===== config.mk =====
export PLATFORM = ihp-sg13g2
export DESIGN_NAME = base_aburp_q_flat
export DESIGN_NICKNAME = d
export VERILOG_FILES = /design/src/rtl/base_aburp_q_if.sv /design/src/rtl/base_aburp_q.sv /design/src/flat_wrapper.sv
export SDC_FILE = /design/constraint.sdc
export NUM_CORES = 1
export LEC_CHECK = 0
export BUFFER_PORTS_ARGS = -buffer_cell sg13g2_buf_2
export CAP_MARGIN = 10
export CORE_AREA = 24 24 87 90
export CTS_BUF_LIST = sg13g2_buf_8
export DETAILED_ROUTE_END_ITERATION = 12
export DIE_AREA = 0 0 111 114
export GPL_TIMING_DRIVEN = 0
export MAX_ROUTING_LAYER = Metal4
export PLACE_DENSITY = 0.62
export SLEW_MARGIN = 15
export SYNTH_ARGS = -nofsm -noshare
export SYNTH_HDL_FRONTEND = slang
export SYNTH_SLANG_ARGS = --single-unit

===== constraint.sdc =====
create_clock -name clk -period 1.14 [get_ports clk]
set_input_delay 0.228 -clock clk [delete_from_list [all_inputs] [get_ports clk]]
set_output_delay 0.228 -clock clk [all_outputs]
set_load 0.01 [all_outputs]

===== src/rtl/base_aburp_q_if.sv =====
// Handshake bundle for base_aburp_q: source push side, sink pop side and status.
// The queue takes the slave view; the producer/consumer environment takes master.
interface base_aburp_q_if #(
   parameter int width = 1,
   parameter int cnt_w = 3
) ();
   logic             i_v;
   logic             i_r;
   logic [width-1:0] i_d;
   logic             o_v;
   logic             o_r;
   logic [width-1:0] o_d;
   logic [cnt_w-1:0] o_cnt;
   logic             o_perr;

   modport slave (
      input  i_v, i_d, o_r,
      output i_r, o_v, o_d, o_cnt, o_perr
   );

   modport master (
      output i_v, i_d, o_r,
      input  i_r, o_v, o_d, o_cnt, o_perr
   );
endinterface


===== src/rtl/base_aburp_q.sv =====
// Multi-entry burp (skid) queue: absorbs beats a source sends during its lat-cycle
// ready lag, with strict FIFO ordering and a sticky flag for pushes into a full queue.
module base_aburp_q #(
   parameter int width = 1,
   parameter int depth = 4,
   parameter int lat   = 1,
   parameter int cnt_w = $clog2(depth + 1)
) (
   input  logic         clk,
   input  logic         reset,
   base_aburp_q_if.slave bus
);
   localparam int PTR_W = (depth > 1) ? $clog2(depth) : 1;
   localparam logic [PTR_W-1:0] PTR_LAST = PTR_W'(depth - 1);
   localparam logic [cnt_w-1:0] CNT_FULL = cnt_w'(depth);
   // Highest count at which the source may still be granted: leaves room for
   // every beat already granted during the lat+1 cycles of ready lag.
   localparam logic [cnt_w-1:0] CNT_RDY  = cnt_w'(depth - 1 - lat);

   logic [width-1:0] mem_q [depth];
   logic [PTR_W-1:0] wp_q, wp_d;
   logic [PTR_W-1:0] rp_q, rp_d;
   logic [cnt_w-1:0] cnt_q, cnt_d;
   logic             i_r_q, i_r_d;
   logic             perr_q, perr_d;

   logic             push;
   logic             pop;
   logic             full;
   logic             push_acc;

   always_comb begin
      push     = bus.i_v;
      full     = (cnt_q == CNT_FULL);
      pop      = (cnt_q != '0) & bus.o_r;
      // A pop in the same cycle frees the slot, so push-with-pop at full is legal.
      push_acc = push & (~full | pop);

      wp_d = wp_q;
      if (push_acc) begin
         wp_d = (wp_q == PTR_LAST) ? '0 : wp_q + PTR_W'(1);
      end

      rp_d = rp_q;
      if (pop) begin
         rp_d = (rp_q == PTR_LAST) ? '0 : rp_q + PTR_W'(1);
      end

      cnt_d  = cnt_q + cnt_w'(push_acc) - cnt_w'(pop);
      i_r_d  = (cnt_d <= CNT_RDY);
      perr_d = perr_q | (push & full & ~pop);
   end

   always_ff @(posedge clk) begin
      if (reset) begin
         wp_q   <= '0;
         rp_q   <= '0;
         cnt_q  <= '0;
         i_r_q  <= 1'b0;
         perr_q <= 1'b0;
      end else begin
         wp_q   <= wp_d;
         rp_q   <= rp_d;
         cnt_q  <= cnt_d;
         i_r_q  <= i_r_d;
         perr_q <= perr_d;
      end
   end

   // Storage is deliberately not reset; o_d is only meaningful while o_v is high.
   always_ff @(posedge clk) begin
      if (!reset && push_acc) begin
         mem_q[wp_q] <= bus.i_d;
      end
   end

   assign bus.i_r    = i_r_q;
   assign bus.o_v    = (cnt_q != '0);
   assign bus.o_d    = mem_q[rp_q];
   assign bus.o_cnt  = cnt_q;
   assign bus.o_perr = perr_q;
endmodule


===== src/flat_wrapper.sv =====
// flat-port wrapper written by rule: the top's interface ports become plain ports
module base_aburp_q_flat 
#(
   parameter int width = 1,
   parameter int depth = 4,
   parameter int lat   = 1,
   parameter int cnt_w = $clog2(depth + 1)
)
  (clk, reset, bus_i_v, bus_i_d, bus_o_r, bus_i_r, bus_o_v, bus_o_d, bus_o_cnt, bus_o_perr);
  base_aburp_q_if #(.width(width), .cnt_w(cnt_w)) bus_i ();
  input  logic clk;
  input  logic reset;
  input wire logic [$bits(bus_i.i_v)-1:0] bus_i_v;
  input wire logic [$bits(bus_i.i_d)-1:0] bus_i_d;
  input wire logic [$bits(bus_i.o_r)-1:0] bus_o_r;
  output wire logic [$bits(bus_i.i_r)-1:0] bus_i_r;
  output wire logic [$bits(bus_i.o_v)-1:0] bus_o_v;
  output wire logic [$bits(bus_i.o_d)-1:0] bus_o_d;
  output wire logic [$bits(bus_i.o_cnt)-1:0] bus_o_cnt;
  output wire logic [$bits(bus_i.o_perr)-1:0] bus_o_perr;
  assign bus_i.i_v = bus_i_v;
  assign bus_i.i_d = bus_i_d;
  assign bus_i.o_r = bus_o_r;
  assign bus_i_r = bus_i.i_r;
  assign bus_o_v = bus_i.o_v;
  assign bus_o_d = bus_i.o_d;
  assign bus_o_cnt = bus_i.o_cnt;
  assign bus_o_perr = bus_i.o_perr;
  base_aburp_q #(.width(width), .depth(depth), .lat(lat), .cnt_w(cnt_w)) u_core (.clk(clk), .reset(reset), .bus(bus_i));
endmodule

==> impl_metrics.tcl, run 1 <==
set metrics [dict create \
    viasPerCell 5.310 \
    first_iter_violations 20 \
    fin_crit_ns 1.069 \
    syn2layout_area_growth_pct 24.16 \
    yosys_warnings 1 \
    worstPathRequired_ns 1.16 \
    startpoint_type "flop" \
    cts_tree "done" \
    cts_root_buf "buf_8" \
    setup_viol 0 \
    grt_usage 0.04124 \
    grt_start_max_net_pins 9 \
    die_w_um 111 \
    leakage_uw 0.1340 \
    rsz0062_at_grt "no" \
    synth_most_common_cell "dfrbpq_1" \
    cts_sinks 15 \
    fp.dieH_um 114 \
    ctsHoldBuffers 0 \
    postSynthCellCount 78 \
    antenna_found_initial 0 \
    die_area_um2 12650 \
    cts_inserted_buffers 5 \
    coreArea_um2 3803 \
    finClkSkew_ns 0.001629 \
    final_util 0.4781 \
    period_share 0.9373 \
    drcViolationCount 0 \
    timing.setup.tns_ns 0 \
    fmax_ghz 0.9359 \
    end_kind "flop" \
    yosysTopAreaCell "dfrbpq_1" \
    synth_cell_type_count 28 \
    path_clk_slew_ns 0.02 \
    n_antenna_cell 0 \
    maxSlewViolCount 0 \
    min_path_type "reg2reg" \
    drv_cap 0 \
    arrival_ns 1.09 \
    power_density_nw_per_um2 774.3 \
    synthTopCellsByCount "dfrbpq_1, a21oi_1, nor2_1" \
    drtAntennaViolNets 0 \
    status "complete, no violations" \
    place_congestion 0.5862 \
    grt_pass1_vias 627 \
    grt_first_pass_wirelength_um 3801 \
    synth_top_area_share 0.5019 \
    worst_pin_slew_ns 0.1785 \
    wl_um 2316 \
    crit_path_max_fanout 8 \
    drv_fanout 0 \
    drive_above_1_share 0.2301 \
    max-slew-margin-rel 0.9288 \
    dr.pass1.iters 2 \
    yosysSeqAreaShare 0.5019 \
    wl_per_cell_um 20.50 \
    syn_area_um2 1464 \
    syn-mean-instance-area_um2 18.77 \
    clockBufferDepth 2 \
    tap-cell-count 0 \
    synth_flop_cell "dfrbpq_1" \
    rows 16 \
    crit_type "reg2reg" \
    gr-total-overflow 0 \
    ios 12 \
    ys_top_cells_by_area "dfrbpq_1, mux2_1, a21oi_1, nor2_1, buf_8" \
    synth-seq-cells 15 \
    clkLatencyLatePin_ns 0.14 \
    cts.htree.levels 2 \
    hold_viol_final 0 \
    hpwl_um 1746 \
    power_uw 1408 \
    start_util 0.3850 \
    fin_nets 119 \
    place.port_buffers 10 \
    ir_drop_v 0.008019 \
    route.vias.total 600 \
]
cell families (layout without fill, tap and decap cells):
| group | after synthesis | after routing | share of synthesized area |
|---|---|---|---|
| AOI/OAI and AO/OA | 14 | 14 | 0.09167 |
| xor gates and xnor gates | 3 | 3 | 0.02974 |
| buffers and inverters | 8 | 29 | 0.05576 |
| DFF | 15 | 15 | 0.5019 |
| muxes | 6 | 6 | 0.08798 |
| other | 1 | 15 | 0.004957 |
| and+or+nand+nor | 31 | 31 | 0.2280 |
per-layer routing:
metal	wire, um	global-route usage	up-vias
Metal1	-	-	338
Metal2	1323	0.07829	250
Metal3	953	0.04433	12
Metal4	39	0	0
Metal5	0	-	-
timing repair:
item,4_1_cts,5_1_grt
setup buffers,0,0
setup endpoints to repair,0,4
resized for setup,0,1
report_power, final:
| part | total (uW) | internal [uW] | switching, uW |
|---|---|---|---|
| sequential | 800 | 781 | 19.8 |
| combinational | 130 | 72.2 | 57.5 |
| clock | 478 | 325 | 153 |
| total | 1410 | 1180 | 230 |
through the flow:
stage | worst slack (ns) | std cells | cell area [um2] | hold WS [ns]
final | 0.07147 | 113 | 1818 | 0.2995
after global routing | 0.003532 | 113 | 1818 | 0.3053
after CTS | 0.02342 | 113 | 1816 | 0.2998
after detailed placement | -0.04336 | 107 | 1693 | 0.2881
after global placement | 0.1154 | 102 | 1657 | 0.2890
after floorplan | 0.2205 | 92 | 1566 | 0.2948
critical path: stages, from the launching register on:
cell	delay (ns)
dfrbpq_1	0.19
buf_1	0.16
nor2_1	0.10
a21o_2	0.20
nor3_2	0.13
mux2_1	0.18
layout make-up:
cell class,count,area [um2]
tie cells,15,108.9
clock inverters,1,5.443
plain buffers,3,54.43
flip-flops and latches,15,734.8
multi-input cells,54,640.5
repair buffers,15,128.8
clock buffers,5,117.9
fillers,226,1985
inverters,5,27.22
layout by cell type (no fill, tap or decap), drive strengths merged:
| master | instances |
|---|---|
| nand4 | 1 |
| and2 | 1 |
| nor4 | 2 |
| a21oi | 7 |
| mux4 | 1 |
| nand2 | 2 |
| mux2 | 5 |
| or3 | 2 |
| nand2b | 4 |
| nand3 | 3 |
| o21ai | 5 |
| buf | 23 |
| xor2 | 2 |
| a22oi | 1 |
| nor3 | 3 |
| nor2b | 3 |
| or2 | 1 |
| nor2 | 7 |
| dfrbpq | 15 |
| a21o | 1 |
| inv | 6 |
| nand3b | 2 |
| xnor2 | 1 |
| tiehi | 15 |
path summary, 6_finish.rpt:
path                  startpoint                 to  slack [ns]  depth (start not counted)
min            u_core.bus.o_perr  u_core.bus.o_perr        0.30                          2
min reg2reg    u_core.bus.o_perr  u_core.bus.o_perr        0.30                          2
max reg2reg  u_core.bus.o_cnt[1]    u_core.mem_q[1]        0.07                          5
max          u_core.bus.o_cnt[1]    u_core.mem_q[1]        0.07                          5
No activity file was read; power rests on OpenSTA's default activity.
==> run 2, diff against run 1 <==
Settings changed: CELL_PAD_IN_SITES_DETAIL_PLACEMENT from default to 1, CELL_PAD_IN_SITES_GLOBAL_PLACEMENT from default to 2, PLACE_DENSITY 0.62 to 0.82.
==> run 2 against run 1 <==
Net effect: sequential share of layout area unchanged; clock power is essentially flat; clock-buffer cell count did not move; first-iteration DRC count rose to 2.6 times the previous value; setup slack gained 0.0090 ns; register-to-register slack hardly changed; critical path depth unchanged; sequential power barely moved; core utilization stayed put; die area is the same; worst hold slack worse by 0.0064 ns; critical path type unchanged; largest cell class unchanged; highest routed layer is now Metal3.
==> impl_metrics.tcl, run 2 (synthesis results as in run 1) <==
set metrics [dict create \
    dp_cells 107 \
    wl_per_cell_um 20.88 \
    n_antenna_cell 0 \
    clkLatencyLatePin_ns 0.14 \
    ios 12 \
    drcViolationCount 0 \
    wl_metal4_um 0 \
    place_congestion 0.5984 \
    hpwl_um 1851 \
    cts_sinks 15 \
    tap-cell-count 0 \
    fin_nets 119 \
    routedLengthmetal2_um 1354 \
    layout.cells.non_filler 113 \
    cts_tree "done" \
    rows 16 \
    finClkSkew_ns 0.002393 \
    coreArea_um2 3803 \
    maxSlewViolCount 0 \
    clockBufferDepth 2 \
    crit_path_max_fanout 8 \
    max-slew-margin-rel 0.9302 \
    rsz0062_at_grt "no" \
    status "complete, no violations" \
    cts_root_buf "buf_8" \
    hold_viol_final 0 \
    grt_first_pass_wirelength_um 3715 \
    holdWs_ns 0.2931 \
    cp_slowest_stage_delay_ns 0.19 \
    fin_crit_ns 1.060 \
    worstPathRequired_ns 1.16 \
    syn2layout_area_growth_pct 24.16 \
    power_density_nw_per_um2 775.7 \
    leakage_uw 0.1225 \
    gr-total-overflow 0 \
    final_util 0.4781 \
    path_clk_slew_ns 0.02 \
    die_w_um 111 \
    wl_um 2359 \
    antenna_found_initial 0 \
    arrival_ns 1.08 \
    grt_start_max_net_pins 9 \
    dr.pass1.iters 3 \
    die_area_um2 12650 \
    drive_above_1_share 0.2301 \
    drv_cap 0 \
    setup_viol 0 \
    cts.htree.levels 2 \
    period_share 0.9294 \
    path_cells "buf_1 > nor2_1 > a21o_2 > nor3_2 > mux2_1" \
    grt_usage 0.03986 \
    mostFrequentLayoutCells "dfrbpq_1, tiehi, buf_2" \
    route.vias.total 610 \
    ir_drop_v 0.002621 \
    startpoint_type "flop" \
    drv_fanout 0 \
    cts_inserted_buffers 5 \
    viasPerCell 5.398 \
    cp_top_family "simple AND/OR/NAND/NOR gates" \
    worst_pin_slew_ns 0.1751 \
    cts_setup_buffers 0 \
    ctsHoldBuffers 0 \
    timing.setup.tns_ns 0 \
    worst_path_max_delay_cell "a21o_2" \
    drtAntennaViolNets 0 \
    first_iter_violations 51 \
    min_path_type "reg2reg" \
    place.port_buffers 10 \
    crit_type "reg2reg" \
    wl_metal3_um 1004 \
    cp.buffers_inverters 1 \
    fp.dieH_um 114 \
    grt_pass1_vias 641 \
    start_util 0.3850 \
    end_kind "flop" \
    fmax_ghz 0.9438 \
]
-- run 2: cell counts in the layout (fill, tap and decap cells not counted) --
No cell type changed its count.
-- run 2: final timing paths --
kind / slack, ns / depth (start not counted) / to / startpoint
setup / recovery: 0.08 / 5 / u_core.mem_q[1] / u_core.bus.o_cnt[1]
hold / removal: 0.29 / 2 / u_core.bus.o_perr / u_core.bus.o_perr
hold reg to reg: 0.29 / 2 / u_core.bus.o_perr / u_core.bus.o_perr
setup reg to reg: 0.08 / 5 / u_core.mem_q[1] / u_core.bus.o_cnt[1]
-- run 2: layer usage --
metal / track usage / vias up / share of wire
Metal3: 0.04490 / 0 / 0.43
Metal4: 0 / 0 / 0
Metal5: - / - / 0
Metal2: 0.07289 / 273 / 0.57
Metal1: - / 337 / -
-- run 2: where the power goes --
part | internal [uW] | switching, uW | total (uW)
Sequential | 781 | 20.3 | 801
Combinational | 72.2 | 58.0 | 130
Clock | 325 | 155 | 479
-- run 2: tightest hold or removal path: cells and delay by family (launching register included) --
family | cells | cell delay [ns]
DFF | 1 | 0.17
buffers and inverters | 1 | 0.03
AOI/OAI and AO/OA | 1 | 0.05
-- run 2: area by class of cell --
cell class | count | area [um2]
plain buffers | 3 | 54.43
clock buffers | 5 | 117.9
clock inverters | 1 | 5.443
fillers | 265 | 1985
inverters | 5 | 27.22
multi-input cells | 54 | 640.5
flip-flops and latches | 15 | 734.8
tie cells | 15 | 108.9
repair buffers | 15 | 128.8
-- run 2: repair_timing --
action                     in CTS  in global routing
hold endpoints to repair        0                  0
gates resized for setup         0                  1
setup endpoints to repair       0                  3
-- run 2: stage by stage --
step	power [uW]	worst slack, ns	cell area, um2
after floorplan	894.0	0.2205	1566
after global placement	931.4	0.1057	1657
after detailed placement	938.4	-0.02453	1693
after CTS	1423	0.02708	1816
after global routing	1466	0.005391	1818
final	1410	0.08048	1818
==> run 3, diff against run 2 <==
Settings changed: ABC_AREA from default to 1, PLACE_DENSITY 0.82 to default, PLACE_DENSITY_LB_ADDON from default to 0.1.
==> run 3 against run 2 <==
Net effect: non-clock buffer count decreased by 5; combinational power increased by 62%; critical path depth rose by 2; critical path type unchanged; sequential power is 8.2% higher; flip-flop and latch count unchanged; maximum frequency is 11% higher; core utilization fell by 3.5 points.
==> impl_metrics.tcl, run 3 <==
set metrics [dict create \
    synth-seq-cells 15 \
    cts_tree "done" \
    antenna_found_initial 0 \
    cts.htree.levels 2 \
    synth_top_area_share 0.5429 \
    status "complete, no violations" \
    max-slew-margin-rel 0.9276 \
    route.vias.total 571 \
    place.port_buffers 11 \
    yosys_warnings 1 \
    cts_root_buf "buf_8" \
    end_kind "flop" \
    clkLatencyLatePin_ns 0.14 \
    reg2reg_slack_ns 0.19 \
    gr-total-overflow 0 \
    min_path_type "in2reg" \
    grt_usage 0.03998 \
    finClkSkew_ns 0.001751 \
    fin_nets 122 \
    ys_top_cells_by_area "dfrbpq_1, nand2_1, mux2_1, nand2_2, nand3_1" \
    path_cells "inv_4 > nor3_1 > nand2_1 > nand2_1 > nand2_1 > o21ai_1 > nor2_1" \
    maxSlewViolCount 0 \
    yosysTopAreaCell "dfrbpq_1" \
    period_share 0.8356 \
    dr.pass1.iters 3 \
    fmax_ghz 1.050 \
    setup_viol 0 \
    coreArea_um2 3803 \
    path_clk_slew_ns 0.02 \
    synth_cell_type_count 21 \
    postSynthCellCount 84 \
    cts_resized 0 \
    drtAntennaViolNets 0 \
    drv_fanout 0 \
    cts_setup_buffers 0 \
    grt_first_pass_wirelength_um 3758 \
    synthTopCellsByCount "dfrbpq_1, nand2_1, inv_1" \
    startpoint_type "flop" \
    hpwl_um 1827 \
    drv_cap 0 \
    fin_crit_ns 0.9526 \
    worst_pin_slew_ns 0.1816 \
    holdPathStages 3 \
    grt_pass1_vias 640 \
    power_density_nw_per_um2 919.7 \
    fp.dieH_um 114 \
    cts_sinks 15 \
    cp-startpoint "u_core.bus.o_cnt[2]" \
    drcViolationCount 0 \
    crit_path_max_fanout 4 \
    start_util 0.3559 \
    viasPerCell 4.922 \
    crit_type "reg2reg" \
    fill_cells 279 \
    synth_flop_cell "dfrbpq_1" \
    timing.setup.tns_ns 0 \
    arrival_ns 0.97 \
    first_iter_violations 20 \
    die_w_um 111 \
    syn-mean-instance-area_um2 16.11 \
    r2r_cells 7 \
    ios 12 \
    die_area_um2 12650 \
    worstPathRequired_ns 1.16 \
    cp_top_family "simple AND/OR/NAND/NOR gates" \
    cts_inserted_buffers 5 \
    tap-cell-count 0 \
    cp.buffers_inverters 1 \
    grt_start_max_net_pins 9 \
    syn_area_um2 1354 \
    r2r_end "u_core.bus.i_r" \
    syn2layout_area_growth_pct 24.53 \
    worst_path_max_delay_cell "dfrbpq_1" \
    synth_most_common_cell "dfrbpq_1" \
    leakage_uw 0.1269 \
    wl_per_cell_um 19.11 \
    clockBufferDepth 2 \
    yosysSeqAreaShare 0.5429 \
    rows 16 \
    worst-path-stages 7 \
    rsz0062_at_grt "no" \
    crit_path_end "u_core.bus.i_r" \
    hold_viol_final 0 \
    wl_um 2217 \
    drive_above_1_share 0.2414 \
    cp_slowest_stage_delay_ns 0.23 \
    ir_drop_v 0.004091 \
    cpMostUsedCell "nand2_1" \
    timing.rr.start "u_core.bus.o_cnt[2]" \
    ctsHoldBuffers 0 \
    power_uw 1550 \
    mostFrequentLayoutCells "dfrbpq_1, tiehi, inv_1, nand2_1, buf_2" \
    n_antenna_cell 0 \
    place_congestion 0.5987 \
]
[run 3: cell count changes after synthesis, moves of 4 or more]
cell | previous run | this run
nand2_1 | 2 | 11
nand2_2 | 0 | 6
inv_1 | 5 | 10
nor3_1 | 1 | 6
nand3_1 | 3 | 7
o21ai_1 | 5 | 1
[run 3: cells by family (layout without fill, tap and decap cells)]
| family | after synthesis | after routing | share of synthesized area |
|---|---|---|---|
| multiplexers | 4 | 4 | 0.05362 |
| AND/OR/NAND/NOR | 43 | 43 | 0.2855 |
| buffers and inverters | 14 | 32 | 0.06434 |
| other | 1 | 15 | 0.005362 |
| AO/OA/AOI/OAI | 7 | 7 | 0.04823 |
| flip-flops | 15 | 15 | 0.5429 |
[run 3: where the power goes]
group / switching [uW] / total (uW) / internal, uW
combinational: 113 / 210 / 96.6
sequential: 37.2 / 867 / 830
clock: 149 / 474 / 324
[run 3: layout make-up]
type	count	area [um2]	share of cell area
clock inverters	1	5.443	0.003229
flip-flops and latches	15	734.8	0.4360
repair buffers	12	107.1	0.06351
inverters	13	79.83	0.04736
plain buffers	1	7.258	0.004306
multi-input cells	54	524.4	0.3111
clock buffers	5	117.9	0.06997
tie cells	15	108.9	0.06459
[run 3: worst min-delay path, cell delays in order]
cell and delay (ns):
buf_2 0.07, nand3_1 0.04, a21oi_1 0.05
[run 3: routing by layer]
metal | vias to the layer above | global-route usage | wire length (um) | share of wire
Metal1 | 334 | - | - | -
Metal5 | - | - | 0 | 0
Metal3 | 2 | 0.04376 | 898 | 0.41
Metal2 | 235 | 0.07482 | 1315 | 0.59
Metal4 | 0 | 0 | 3 | 0.0014
[run 3: worst min-delay path by stage]
stage,end,from,slack [ns]
after floorplan,flop,u_core.rp_q[1],0.29
after global placement,u_core.bus.o_perr,u_core.bus.o_perr,0.29
after detailed placement,u_core.bus.o_perr,u_core.bus.o_perr,0.30
after CTS,u_core.bus.o_perr,bus_i_v,0.29
after global routing,u_core.bus.o_perr,bus_i_v,0.30
final,u_core.bus.o_perr,bus_i_v,0.29
[run 3: through the flow]
stage / area (um2) / hold WS, ns / instances / setup slack [ns] / util
floorplan: 1455 / 0.2878 / 98 / 0.2494 / -
global placement: 1555 / 0.2855 / 109 / 0.1362 / 0.4089
detailed placement: 1562 / 0.2996 / 110 / 0.1345 / 0.4108
CTS: 1686 / 0.2916 / 116 / 0.1691 / 0.4432
global route: 1686 / 0.3048 / 116 / 0.06609 / 0.4432
finish: 1686 / 0.2915 / 116 / 0.1874 / 0.4432
